`src/rtl/serial_adder.sv`:
```
`timescale 1ns/1ps
`default_nettype none
// ============================================================================
//  Module   : serial_adder
//  Purpose  : Bit-serial adder/subtractor. A single full-adder cell and a
//             carry flip-flop are reused over WIDTH clock cycles to produce a
//             WIDTH-bit sum (a+b+cin) or difference (a-b-cin), together with
//             carry-out and signed overflow. A start/busy/done handshake lets
//             a controller issue back-to-back operations.
//  Revision : 1.0 - initial release
// ----------------------------------------------------------------------------
//  Parameters
//    WIDTH    operand/result width in bits (2..32)
//  Ports
//    clk      rising-edge clock
//    rst      synchronous, active-high reset
//    start_i  request a new operation (ignored while busy_o=1)
//    sub_i    0: a+b+cin, 1: a-b-cin (sampled with start_i)
//    a_i      operand A (sampled with start_i)
//    b_i      operand B (sampled with start_i)
//    cin_i    carry-in / borrow-in (sampled with start_i)
//    busy_o   high while bits are being processed
//    done_o   one-cycle pulse in the cycle results are updated
//    sum_o    registered result, held until the next completion
//    cout_o   carry-out; in subtract mode 1 means no borrow
//    ovf_o    signed overflow (carry into MSB XOR carry out of MSB)
// ============================================================================
module serial_adder #(
  parameter int WIDTH = 8
) (
  input  logic             clk,
  input  logic             rst,
  input  logic             start_i,
  input  logic             sub_i,
  input  logic [WIDTH-1:0] a_i,
  input  logic [WIDTH-1:0] b_i,
  input  logic             cin_i,
  output logic             busy_o,
  output logic             done_o,
  output logic [WIDTH-1:0] sum_o,
  output logic             cout_o,
  output logic             ovf_o
);

  localparam int                CNT_W    = $clog2(WIDTH);
  localparam logic [CNT_W-1:0] LAST_BIT = CNT_W'(WIDTH - 1);

  typedef enum logic [1:0] {
    S_IDLE = 2'd0,
    S_RUN  = 2'd1,
    S_DONE = 2'd2
  } state_e;

  state_e             state_q, state_d;
  logic [WIDTH-1:0]   sa_q, sa_d;      // operand A shift register
  logic [WIDTH-1:0]   sb_q, sb_d;      // operand B (or ~B) shift register
  // Partial-result register only needs WIDTH-1 bits: the last sum bit goes
  // straight from the adder into sum_q on the completion edge.
  logic [WIDTH-2:0]   sr_q, sr_d;
  logic               carry_q, carry_d;
  logic [CNT_W-1:0]   cnt_q, cnt_d;
  logic [WIDTH-1:0]   sum_q, sum_d;
  logic               cout_q, cout_d;
  logic               ovf_q, ovf_d;

  // Shared full-adder cell
  logic               fa_sum;
  logic               fa_carry;
  logic [WIDTH-1:0]   sr_shifted;      // new sum bit entering from the MSB side

  assign fa_sum     = sa_q[0] ^ sb_q[0] ^ carry_q;
  assign fa_carry   = (sa_q[0] & sb_q[0]) | (carry_q & (sa_q[0] ^ sb_q[0]));
  assign sr_shifted = {fa_sum, sr_q};

  // --------------------------------------------------------------------------
  // Next-state, datapath and output decode
  // --------------------------------------------------------------------------
  always_comb begin
    state_d = state_q;
    sa_d    = sa_q;
    sb_d    = sb_q;
    sr_d    = sr_q;
    carry_d = carry_q;
    cnt_d   = cnt_q;
    sum_d   = sum_q;
    cout_d  = cout_q;
    ovf_d   = ovf_q;

    unique case (state_q)
      S_IDLE, S_DONE: begin
        if (start_i) begin
          // Subtraction is a + ~b + ~cin, so invert B and the borrow-in once
          // here and run the same adder afterwards.
          sa_d    = a_i;
          sb_d    = sub_i ? ~b_i : b_i;
          carry_d = cin_i ^ sub_i;
          sr_d    = '0;
          cnt_d   = '0;
          state_d = S_RUN;
        end else begin
          state_d = S_IDLE;
        end
      end

      S_RUN: begin
        sa_d    = {1'b0, sa_q[WIDTH-1:1]};
        sb_d    = {1'b0, sb_q[WIDTH-1:1]};
        sr_d    = sr_shifted[WIDTH-1:1];
        carry_d = fa_carry;
        cnt_d   = cnt_q + CNT_W'(1);
        if (cnt_q == LAST_BIT) begin
          // carry_q is the carry into the MSB at this point.
          sum_d   = sr_shifted;
          cout_d  = fa_carry;
          ovf_d   = carry_q ^ fa_carry;
          cnt_d   = '0;
          state_d = S_DONE;
        end
      end

      default: begin
        state_d = S_IDLE;
      end
    endcase
  end

  // --------------------------------------------------------------------------
  // State and datapath registers
  // --------------------------------------------------------------------------
  always_ff @(posedge clk) begin
    if (rst) begin
      state_q <= S_IDLE;
      sa_q    <= '0;
      sb_q    <= '0;
      sr_q    <= '0;
      carry_q <= 1'b0;
      cnt_q   <= '0;
      sum_q   <= '0;
      cout_q  <= 1'b0;
      ovf_q   <= 1'b0;
    end else begin
      state_q <= state_d;
      sa_q    <= sa_d;
      sb_q    <= sb_d;
      sr_q    <= sr_d;
      carry_q <= carry_d;
      cnt_q   <= cnt_d;
      sum_q   <= sum_d;
      cout_q  <= cout_d;
      ovf_q   <= ovf_d;
    end
  end

  assign busy_o = (state_q == S_RUN);
  assign done_o = (state_q == S_DONE);
  assign sum_o  = sum_q;
  assign cout_o = cout_q;
  assign ovf_o  = ovf_q;

endmodule
`default_nettype wire

```
`config.mk`:
```
export PLATFORM = asap7
export DESIGN_NAME = serial_adder
export DESIGN_NICKNAME = d
export VERILOG_FILES = /design/src/rtl/serial_adder.sv
export SDC_FILE = /design/constraint.sdc
export NUM_CORES = 1
export LEC_CHECK = 0
export BUFFER_PORTS_ARGS = -buffer_cell BUFx4_ASAP7_75t_R
export CORE_ASPECT_RATIO = 0.6
export CORE_MARGIN = 3
export CORE_UTILIZATION = 45
export CORNER = TC
export DETAILED_ROUTE_END_ITERATION = 8
export PLACE_DENSITY = 0.71
export RECOVER_POWER = 50
export SLEW_MARGIN = 20
export SYNTH_ARGS = -nofsm -noshare
export SYNTH_HDL_FRONTEND = slang
export SYNTH_SLANG_ARGS = --single-unit
```
`constraint.sdc`:
```
# times in ps, capacitances in fF
create_clock -name clk -period 408 [get_ports clk]
set_input_delay 61.2 -clock clk [delete_from_list [all_inputs] [get_ports clk]]
set_output_delay 61.2 -clock clk [all_outputs]
set_load 0.5 [all_outputs]
```
After elaboration in Yosys (flattened, before gate mapping)
Cells that the tools add are included.
{"block": "totals", "register_bits": 39, "elab_cells": 43, "in_bits": 21, "output_inout_bits": 12}
{"block": "op_classes", "mux": 15, "add_sub_neg": 1, "n_reduce_logical": 5, "bitwise": 8, "eq_ne": 5}
{"cell": "$pmux W8 S2", "n": 2}
{"cell": "$mux W8", "n": 3}
{"cell": "$pmux W7 S2", "n": 1}
{"cell": "$not A8 Y8", "n": 1}
{"cell": "$mux W7", "n": 1}
{"cell": "$mux W3", "n": 2}
{"cell": "$pmux W3 S2", "n": 1}
{"cell": "$pmux W2 S2", "n": 1}
{"cell": "$reduce_and A2 Y1", "n": 2}
{"cell": "$xor A1 B1 Y1", "n": 4}
{"cell": "$add A3 B1 Y3 const B", "n": 1}
{"cell": "$eq A3 B3 Y1 const B", "n": 1}
{"cell": "$and A1 B1 Y1", "n": 2}
{"cell": "$eq A2 B1 Y1 const B", "n": 1}
{"cell": "$eq A2 B2 Y1 const B", "n": 1}
{"cell": "$logic_not A2 Y1", "n": 1}
{"cell": "$mux W1", "n": 2}
{"cell": "$mux W2", "n": 1}
{"cell": "$ne A2 B1 Y1 const B", "n": 1}
{"cell": "$ne A2 B2 Y1 const B", "n": 1}
{"cell": "$pmux W1 S2", "n": 1}
{"cell": "$reduce_bool A2 Y1", "n": 1}
{"cell": "$reduce_or A2 Y1", "n": 1}
{"cell": "$or A1 B1 Y1", "n": 1}

Depth between registers and ports, before layout
Gate-level depths: netlist (run 1).
{"block": "depth", "depth_word": 4, "ltp_mapped": 6, "ltp_nobuf": 5}

Worst setup path before layout (run 1)
No wires, ideal clock.
{"block": "synth_timing", "path_kind": "register to output", "start": "reg state_q[0]", "end": "out done_o", "slack_ps": 200.6, "n_path_buf": 2, "t_arrival_ps": 146.2, "path_stages_with_launch": 4, "required_time_ps": 346.8, "cell_sequence": "DFFHQNx1 > BUFx3 > BUFx2 > AND2x2"}
{"block": "synth_between", "elab_chain_cells": 1}
{"element": "start, declared", "line": "54", "text": "state_e state_q, state_d;"}
{"element": "start signal, assigned", "line": "142", "text": "state_q <= state_d;"}
{"element": "$eq A2 B2 Y1", "line": "155", "text": "assign done_o = (state_q == S_DONE);"}
{"element": "end, declared", "line": "39", "text": "output logic done_o,"}
Every way passes these cells.

Worst setup path in the final report (run 1)
{"block": "layout_timing", "start": "reg state_q[0]", "end": "out busy_o"}
{"block": "layout_between", "elab_chain_cells": 1}
{"element": "$eq A2 B1 Y1", "line": "154", "text": "assign busy_o = (state_q == S_RUN);"}
{"element": "end, declared", "line": "38", "text": "output logic busy_o,"}
Every way passes these cells.

==> flow_summary_export.csv, run 1 <==
group,metric,value,unit
timing,max_freq,3.16,GHz
logic_synthesis,post_synth.cell_area_avg,0.132,um^2
worst_setup_path,worst-setup-path-type,"reg2out",
logic_synthesis,synth_nets,250,
route,drt-vias-per-instance,7.38,
logic_synthesis,yosys.area.top_type,"DFFHQNx1",
clock_tree,numCtsBuffers,5,
finish,num-fill-cells,330,
die,rows,22,
power_and_ir_drop,ir_drop,2.60,mV
grt,grt_pass1_vias,1968,
clock_tree,root_buffer,"BUFx2",
logic_synthesis,synth_xor_area_share,5.34,%
timing,drv_slew,0,
grt,grt_use_total,3.59,%
clock_tree,h-tree-depth,2,
logic_synthesis,synth_cells,228,
worst_setup_path,endpoint_kind,"primary output",
die,coreArea,62.2,um^2
worst_setup_path,critPathArrivalTime,256,ps
logic_synthesis,synth_compound_area_share,34.2,%
clock_tree,ctsResizeCount,0,
outcome,status,"finished clean",
timing,hold_viol,0,
route,vias,2141,
logic_synthesis,synthTopCellsByArea,"DFFHQNx1 38%, OA211x2 7.8%, OA21x2 6.5%, AO32x1 6.2%, AOI211x1 5.8%",
logic_synthesis,synth_top_cell_area_share,37.9,%
flow_run,drv_cap,0,
clock_tree,cts.clk_slew.worst_paths,36,ps
route,wl_m3,241,um
logic_synthesis,yosysUniqueCellTypes,25,
worst_setup_path,path_max_fanout,22,
timing,rsz0062_at_grt,"no",
worst_setup_path,required,347,ps
timing,setup_viol,0,
timing,finalWorstSetupSlack,91.1,ps
finish,final_common_cell,"DFFHQNx1",
power_and_ir_drop,powerDensity,6660,nW/um^2
worst_setup_path,ff2ff_setup_slack,111,ps
finish,multiInputGateArea,15.1,um^2
timing,timing.final.crit_share,77.7,%
worst_setup_path,slowest_stage,"INVx1",
logic_synthesis,seq_area_frac_synth,37.9,%
route,routed_wl,611,um
grt,grt_max_degree,41,
timing,finalClockSkew,4.18,ps
logic_synthesis,synth-simple-area-share,9.96,%
worst_setup_path,crit_chain,"INVx1 > AND2x2 > BUFx4",
route,drt_iter0_drc,63,
clock_tree,cts.sinks,39,
die,num_io_pins,33,
route,wire_per_inst,2.11,um
die,initial_core_util,48.2,%
finish,instances_no_fill,290,
die,die-area,204,um^2
grt,grt-ovfl-total,0,
logic_synthesis,yosysWarnings,1,
worst_hold_path,hp-class,"in2reg",
finish,postLayoutCoreUtil,53.8,%
finish,seqCellArea,11.4,um^2
worst_setup_path,cp-start-kind,"flop",
clock_tree,holdBufCountCts,0,
logic_synthesis,syn-cell-area,30.0,um^2
route,first_pass_iters,4,
timing,fin_setup_tns,0,ps
clock_tree,cts_setup_buffers,0,
die,die_w,16.5,um
clock_tree,clock_tree.buffer_depth,2,
place,dpl.cell_count,283,
clock_tree,cts_tree,"built",
finish,final_cell_mix,"39 x DFFHQNx1, 33 x INVx1, 32 x BUFx4, 20 x OA211x2, 19 x OA21x2",
clock_tree,clk_latency,53,ps
logic_synthesis,synth_comb_area_leader,"compound AO/OA/AOI/OAI gates",
timing,min_period,317,ps
power_and_ir_drop,p_leak,30.5,nW
finish,layout-drive-gt1-share,39.8,%
place,dp_hpwl,430,um
finish,nets,268,
place,gp_congestion,0.519,
logic_synthesis,ys_seq_elements,39,
place,post-place-ws,139,ps
worst_setup_path,slowest_delay,71,ps
power_and_ir_drop,p_total,223,uW
route,m4_length,85,um
place,port_buffers,32,
grt,grt_pass1_wl,975,um
finish,diodes,0,
route,post-route-drc-count,0,
die,die_h,12.3,um
finish,area_growth,11.7,%
timing,worstMarginPinSlew,153,ps
timing,max_slew_margin,52.2,%
route,postRouteAntennaNets,0,
logic_synthesis,synth_adder_area_share,0.680,%
route,wl_m2,246,um
==> stage by stage <==
stage               area [um^2]  hold WS, ps
floorplan                  30.0         56.6
global placement           32.8         58.6
detailed placement         32.8         58.3
CTS                        33.5         39.1
global route               33.5         37.5
finish                     33.5         38.5
==> worst max-delay path: cells and delay by family (launching register included) <==
kind,cells,cell delay [ps]
buf+inv,2,95
simple gates,1,44
flops,1,59
==> cell type report <==
| cell class | instances | share of cell area [%] |
|---|---|---|
| clock buffer | 7 | 2.05 |
| timing repair buffer | 36 | 10.7 |
| inverter | 34 | 4.53 |
| sequential | 39 | 33.9 |
| multi-input combinational | 130 | 45.0 |
| tap | 44 | 3.83 |
==> routing by layer <==
layer | share of wire (%) | track usage [%] | vias up
M1 | - | - | 846
M2 | 40 | 8.48 | 1129
M3 | 39 | 5.57 | 140
M4 | 14 | 2.27 | 26
M5 | 6.1 | 1.38 | 0
M6 | 0 | 0 | 0
M7 | 0 | 0 | -
==> path summary, 6_finish.rpt <==
| path | startpoint | to | cells after the start |
|---|---|---|---|
| setup reg to reg | state_q[0]$_SDFFE_PP0P_ | cnt_q[1]$_SDFFE_PP0P_ | 4 |
| hold reg to reg | cout_o$_SDFFE_PP0P_ | cout_o$_SDFFE_PP0P_ | 1 |
| setup / recovery | state_q[0]$_SDFFE_PP0P_ | busy_o | 3 |
| hold / removal | rst | sr_q[2]$_SDFFE_PP0P_ | 2 |
==> synthesized netlist by cell type <==
cell type	n
AND2x2	4
AND3x1	2
AND4x1	12
AO21x1	14
AO32x1	16
AOI211x1	10
AOI21x1	8
BUFx2	19
BUFx3	3
BUFx4f	1
BUFx6f	2
DFFHQNx1	39
FAx1	1
INVx1	33
INVx3	1
NAND2x1	1
NOR2x1	2
NOR3x1	1
OA211x2	20
OA21x2	19
OA31x2	1
OR3x1	8
OR5x1	1
XNOR2x2	1
XOR2x2	9
==> report_power, final <==
part	internal (mW)	total [mW]	switching, mW	leakage, nW
combinational	0.0202	0.0387	0.0185	21.1
sequential	0.118	0.120	0.00203	8.64
clock	0.0272	0.0641	0.0369	0.784
==> sequential cells by signal (all words and copies together) (netlist names) <==
name     cells
carry_q      1
ovf_o        1
sa_q         8
sb_q         8
sum_o        8
sr_q         7
cout_o       1
cnt_q        3
state_q      2
==> logic make-up after synthesis <==
family,count (synthesis)
AO/OA/AOI/OAI,88
XOR/XNOR,10
adder cells (fa/ha/maj),1
buffers and inverters,59
flip-flops,39
AND/OR/NAND/NOR,31
No activity file was read; power rests on OpenSTA's default activity.
==> inputs of run 2 (changes only) <==
--- a/config.mk
+++ b/config.mk
@@ -5,13 +5,14 @@
 export SDC_FILE = /design/constraint.sdc
 export NUM_CORES = 1
 export LEC_CHECK = 0
+export ABC_AREA = 1
 export BUFFER_PORTS_ARGS = -buffer_cell BUFx4_ASAP7_75t_R
 export CORE_ASPECT_RATIO = 0.6
 export CORE_MARGIN = 3
 export CORE_UTILIZATION = 45
 export CORNER = TC
 export DETAILED_ROUTE_END_ITERATION = 8
-export PLACE_DENSITY = 0.71
+export PLACE_DENSITY = 0.7
 export RECOVER_POWER = 50
 export SLEW_MARGIN = 20
 export SYNTH_ARGS = -nofsm -noshare
==> constraint.sdc (replaced) <==
# times in ps, capacitances in fF
create_clock -name clk -period 320 [get_ports clk]
set_input_delay 48 -clock clk [delete_from_list [all_inputs] [get_ports clk]]
set_output_delay 48 -clock clk [all_outputs]
set_load 0.5 [all_outputs]
==> run 2 against run 1 <==
  * Die area is 3.2% higher
  * Count of clock-buffer cells in the layout is 1 higher
  * Largest cell class unchanged
  * Utilization is 0.23 points lower
  * Cell count is 8.3% higher
  * Sequential share of layout area is 2.3 points lower
  * Clock skew is 1.4 ps lower
  * Cell area is 7.3% higher
  * Synthesized cell count is 5.3% higher
  * Sequential power is 29% higher
  * Critical path depth stayed put
==> flow_summary_export.csv, run 2 <==
group,metric,value,unit
die,die_h,12.5,um
timing,drv_slew,0,
finish,multiInputGateArea,16.8,um^2
logic_synthesis,yosys.area.top_type,"DFFHQNx1",
timing,finalClockSkew,2.74,ps
route,wl_m2,242,um
worst_setup_path,required,272,ps
timing,rsz0062_at_grt,"no",
route,m4_length,55,um
timing,worstMarginPinSlew,146,ps
die,initial_core_util,47.2,%
clock_tree,cts.sinks,39,
finish,final_common_cell,"AOI21x1",
power_and_ir_drop,ir_drop,4.80,mV
route,wire_per_inst,1.71,um
die,num_io_pins,33,
grt,grt_use_total,3.25,%
finish,seqCellArea,11.4,um^2
logic_synthesis,syn-cell-area,31.7,um^2
power_and_ir_drop,p_total,304,uW
worst_setup_path,critPathArrivalTime,230,ps
clock_tree,ctsResizeCount,0,
timing,min_period,278,ps
route,drt_iter0_drc,23,
logic_synthesis,synth_commonest_cells,"47 x AOI21x1, 41 x INVx1, 39 x DFFHQNx1",
grt,grt_pass1_vias,1819,
logic_synthesis,synth_async_sr_flop_share,0,%
power_and_ir_drop,powerDensity,8460,nW/um^2
grt,grt_pass1_wl,890,um
route,first_pass_iters,2,
place,port_buffers,32,
place,place_area,35.2,um^2
clock_tree,clock_tree.buffer_depth,2,
finish,num-fill-cells,342,
power_and_ir_drop,internal_power,217,uW
place,gp_congestion,0.496,
clock_tree,cts.clk_slew.worst_paths,24,ps
route,postRouteAntennaNets,0,
logic_synthesis,post_synth.cell_area_avg,0.132,um^2
place,dp_hpwl,416,um
timing,setup_viol,0,
timing,fin_setup_tns,0,ps
logic_synthesis,ys.flop_type,"DFFHQNx1",
logic_synthesis,synth_cells,240,
clock_tree,clk_latency,55,ps
die,die-area,210,um^2
worst_setup_path,cp-start-kind,"flop",
timing,max_slew_margin,54.4,%
logic_synthesis,synth_top_cell_area_share,35.9,%
finish,final_area,36.0,um^2
grt,grt-ovfl-total,0,
logic_synthesis,yosysUniqueCellTypes,22,
die,coreArea,67.1,um^2
worst_setup_path,path_max_fanout,21,
power_and_ir_drop,power_frac_comb,19.3,%
finish,final_cell_mix,"47 x AOI21x1, 41 x INVx1, 39 x DFFHQNx1, 37 x NAND2x1, 37 x BUFx4",
flow_run,drv_cap,0,
timing,finalWorstSetupSlack,41.7,ps
clock_tree,holdBufCountCts,0,
finish,layout-drive-gt1-share,22.0,%
worst_setup_path,endpoint_kind,"primary output",
power_and_ir_drop,p_leak,30.3,nW
worst_hold_path,hold_depth,3,
timing,worst_hold_slack,19.8,ps
clock_tree,h-tree-depth,2,
clock_tree,numCtsBuffers,5,
clock_tree,cts_setup_buffers,0,
timing,hold_viol,0,
power_and_ir_drop,seqPwrFrac,51.1,%
logic_synthesis,ys_seq_elements,39,
clock_tree,cts_tree,"built",
route,routed_wl,537,um
worst_setup_path,reg2reg_depth,5,
worst_hold_path,hp-class,"in2reg",
logic_synthesis,synth_nets,262,
outcome,status,"finished clean",
logic_synthesis,yosysWarnings,1,
die,die_w,16.8,um
die,rows,23,
grt,grt_max_degree,39,
timing,timing.final.crit_share,87.0,%
logic_synthesis,synthTopCellsByArea,"DFFHQNx1 36%, AOI21x1 17%, NAND2x1 10%, INVx1 5.7%, NAND3x1 5.1%",
timing,max_freq,3.59,GHz
clock_tree,root_buffer,"BUFx4",
route,drt-vias-per-instance,5.95,
power_and_ir_drop,pwr-share-clk,29.7,%
finish,nets,289,
power_and_ir_drop,netSwitchingPower,86.8,uW
logic_synthesis,seq_area_frac_synth,35.9,%
logic_synthesis,synth_most_common_cell,"AOI21x1",
finish,diodes,0,
route,wl_m3,215,um
power_and_ir_drop,p_sw_share,28.5,%
place,post-place-ws,79.3,ps
route,vias,1869,
route,post-route-drc-count,0,
worst_setup_path,worst-setup-path-type,"reg2out",
finish,area_growth,13.5,%
run 2: cell families (layout without fill, tap and decap cells):
group	count (synthesis)	after routing	synth area share (%)
flip-flops	39	39	35.9
XOR/XNOR	9	9	4.56
adder cells (fa/ha/maj)	1	1	0.644
AND/OR/NAND/NOR	66	66	23.0
buffers and inverters	59	87	11.0
AO/OA/AOI/OAI	66	66	24.9
run 2: worst paths after layout:
check                                              from                    to  slack (ps)
worst max-delay path            state_q[0]$_SDFFE_PP0P_                busy_o          42
worst max register to register  state_q[0]$_SDFFE_PP0P_  sr_q[6]$_SDFFE_PP0P_          49
worst min register to register      cout_o$_SDFFE_PP0P_   cout_o$_SDFFE_PP0P_          63
worst min-delay path                             a_i[5]  sa_q[5]$_SDFFE_PP0P_          20
run 2: critical path: stages (launching register included):
cell and delay, ps:
DFFHQNx1 71, NOR2x1 31, BUFx6f 36, BUFx4 35
run 2: routing by layer:
| layer | vias to the layer above | share of wire (%) | GRT usage, % |
|---|---|---|---|
| M5 | 0 | 4.5 | 0.818 |
| M7 | - | 0 | 0 |
| M6 | 0 | 0 | 0 |
| M2 | 968 | 45 | 7.66 |
| M1 | 807 | - | - |
| M3 | 72 | 40 | 5.32 |
| M4 | 22 | 10 | 2.06 |
run 2: layout make-up:
cell class	instances	area share, %
multi-input combinational	142	46.6
tap	46	3.73
clock buffer	8	2.27
timing repair buffer	37	10.6
sequential	39	31.6
inverter	42	5.15
run 2: stage by stage:
step	cells	utilization [%]
2_1_floorplan	240	-
3_3_place_gp	306	52.5
3_5_place_dp	306	52.5
4_1_cts	314	53.7
5_1_grt	314	53.6
6_report	314	53.6
run 2: power groups by stage:
stage,combinational (mW),sequential [mW],clock (mW)
detailed placement,0.0595,0.162,0
finish,0.0586,0.155,0.0902
floorplan,0.0520,0.161,0
global placement,0.0590,0.161,0
global route,0.0619,0.156,0.0962
CTS,0.0596,0.155,0.0920
==> inputs of run 3 (changes only) <==
--- a/config.mk
+++ b/config.mk
@@ -5,14 +5,14 @@
 export SDC_FILE = /design/constraint.sdc
 export NUM_CORES = 1
 export LEC_CHECK = 0
-export ABC_AREA = 1
 export BUFFER_PORTS_ARGS = -buffer_cell BUFx4_ASAP7_75t_R
 export CORE_ASPECT_RATIO = 0.6
-export CORE_MARGIN = 3
+export CORE_MARGIN = 1.2
 export CORE_UTILIZATION = 45
 export CORNER = TC
 export DETAILED_ROUTE_END_ITERATION = 8
-export PLACE_DENSITY = 0.7
+export MAX_ROUTING_LAYER = M5
+export PLACE_DENSITY = 0.71
 export RECOVER_POWER = 50
 export SLEW_MARGIN = 20
 export SYNTH_ARGS = -nofsm -noshare
==> run 3 against run 2 <==
  * Non-clock buffer count is the same
  * Cell count shrank 7.0%
  * Clock power shrank 22%
  * Critical path depth grew 1
  * Combinational power shrank 15%
  * Routed wire length grew 3.4%
  * Register-to-register slack gained 13 ps
==> flow_summary_export.csv, run 3 (synthesis results as in run 1) <==
group,metric,value,unit
grt,grt_use_total,7.99,%
die,initial_core_util,48.2,%
timing,fin_setup_tns,0,ps
timing,max_freq,3.46,GHz
timing,worstMarginPinSlew,124,ps
route,vias,2166,
place,dp_hpwl,375,um
place,dpl.cell_count,284,
worst_setup_path,slowest_stage,"DFFHQNx1",
worst_hold_path,hp-class,"in2reg",
timing,hold_viol,0,
worst_setup_path,slowest_delay,68,ps
finish,layout-drive-gt1-share,40.3,%
finish,diodes,0,
worst_setup_path,crit_chain,"INVx3 > BUFx3 > AND2x2 > BUFx4",
place,port_buffers,32,
worst_hold_path,hp-start,"rst",
timing,finalClockSkew,5.16,ps
finish,final_common_cell,"DFFHQNx1",
flow_run,drv_cap,0,
power_and_ir_drop,powerDensity,8160,nW/um^2
timing,timing.final.crit_share,90.3,%
die,die_w,12.9,um
finish,area_growth,11.9,%
die,die-area,113,um^2
place,gp_congestion,0.579,
worst_setup_path,critPathArrivalTime,241,ps
worst_setup_path,worst-setup-path-type,"reg2out",
route,drt_iter0_drc,97,
grt,grt-ovfl-total,0,
timing,drv_slew,0,
power_and_ir_drop,ir_drop,3.31,mV
die,coreArea,62.2,um^2
worst_setup_path,startpoint,"state_q[1]$_SDFFE_PP0P_",
finish,instances_no_fill,292,
clock_tree,cts.sinks,39,
clock_tree,clk_latency,54,ps
worst_setup_path,required,272,ps
clock_tree,cts_setup_buffers,0,
route,postRouteAntennaNets,0,
timing,max_slew_margin,61.2,%
finish,final_cell_mix,"39 x DFFHQNx1, 33 x INVx1, 32 x BUFx4, 20 x OA211x2, 19 x OA21x2",
clock_tree,holdBufCountCts,0,
finish,nets,269,
clock_tree,ctsResizeCount,0,
worst_setup_path,endpoint_kind,"primary output",
clock_tree,root_buffer,"BUFx2",
grt,grt_pass1_wl,923,um
clock_tree,numCtsBuffers,5,
route,drt-vias-per-instance,7.42,
clock_tree,clock_tree.buffer_depth,2,
die,rows,22,
clock_tree,h-tree-depth,2,
timing,min_period,289,ps
finish,num-fill-cells,314,
worst_setup_path,path_max_fanout,18,
worst_setup_path,cp-start-kind,"flop",
die,num_io_pins,33,
worst_setup_path,r2r_start,"state_q[0]$_SDFFE_PP0P_",
worst_setup_path,crit_family,"buffers and inverters",
grt,grt_max_degree,41,
route,routed_wl,555,um
route,wire_per_inst,1.90,um
clock_tree,cts_tree,"built",
worst_setup_path,path_buf_inv,3,
power_and_ir_drop,p_leak,30.7,nW
die,die_h,8.73,um
route,first_pass_iters,4,
outcome,status,"finished clean",
route,post-route-drc-count,0,
timing,rsz0062_at_grt,"no",
grt,grt_pass1_vias,1980,
timing,setup_viol,0,
clock_tree,cts.clk_slew.worst_paths,38,ps
-- run 3: final timing paths --
kind / slack [ps] / cells after the start / endpoint
max: 31 / 4 / done_o
min: 25 / 2 / sr_q[1]$_SDFFE_PP0P_
min reg2reg: 57 / 1 / sum_o[0]$_SDFFE_PP0P_
max reg2reg: 62 / 4 / cnt_q[1]$_SDFFE_PP0P_
-- run 3: layout make-up --
| type | instances | area, um^2 | share of cell area [%] |
|---|---|---|---|
| Sequential cell | 39 | 11.4 | 33.9 |
| Inverter | 34 | 1.52 | 4.52 |
| Multi-Input combinational cell | 130 | 15.1 | 44.9 |
| Timing Repair Buffer | 37 | 3.75 | 11.2 |
| Tap cell | 44 | 1.28 | 3.82 |
| Clock inverter | 2 | 0.146 | 0.434 |
| Clock buffer | 6 | 0.437 | 1.30 |
-- run 3: per-stage QoR --
step / util (%) / setup WS (ps) / cell area [um^2] / hold WS [ps] / total power, mW
after floorplan: - / 118 / 30.0 / 56.6 / 0.201
after global placement: 53.1 / 72.0 / 33.1 / 58.7 / 0.210
after detailed placement: 53.1 / 69.2 / 33.1 / 58.2 / 0.210
after CTS: 54.1 / 31.6 / 33.6 / 23.6 / 0.275
after global routing: 53.9 / 21.1 / 33.6 / 23.5 / 0.281
final: 53.9 / 31.0 / 33.6 / 25.1 / 0.274
-- run 3: power by group --
group / switching [mW] / total (mW) / internal [mW]
clock network: 0.0490 / 0.0706 / 0.0216
registers: 0.00270 / 0.154 / 0.151
logic: 0.0235 / 0.0496 / 0.0261
-- run 3: routing by layer --
layer | global-route usage (%) | wire [um]
M2 | 16.6 | 253
M3 | 10.3 | 242
M4 | 1.70 | 47
M5 | 1.47 | 11
M6 | - | 0
M7 | - | 0
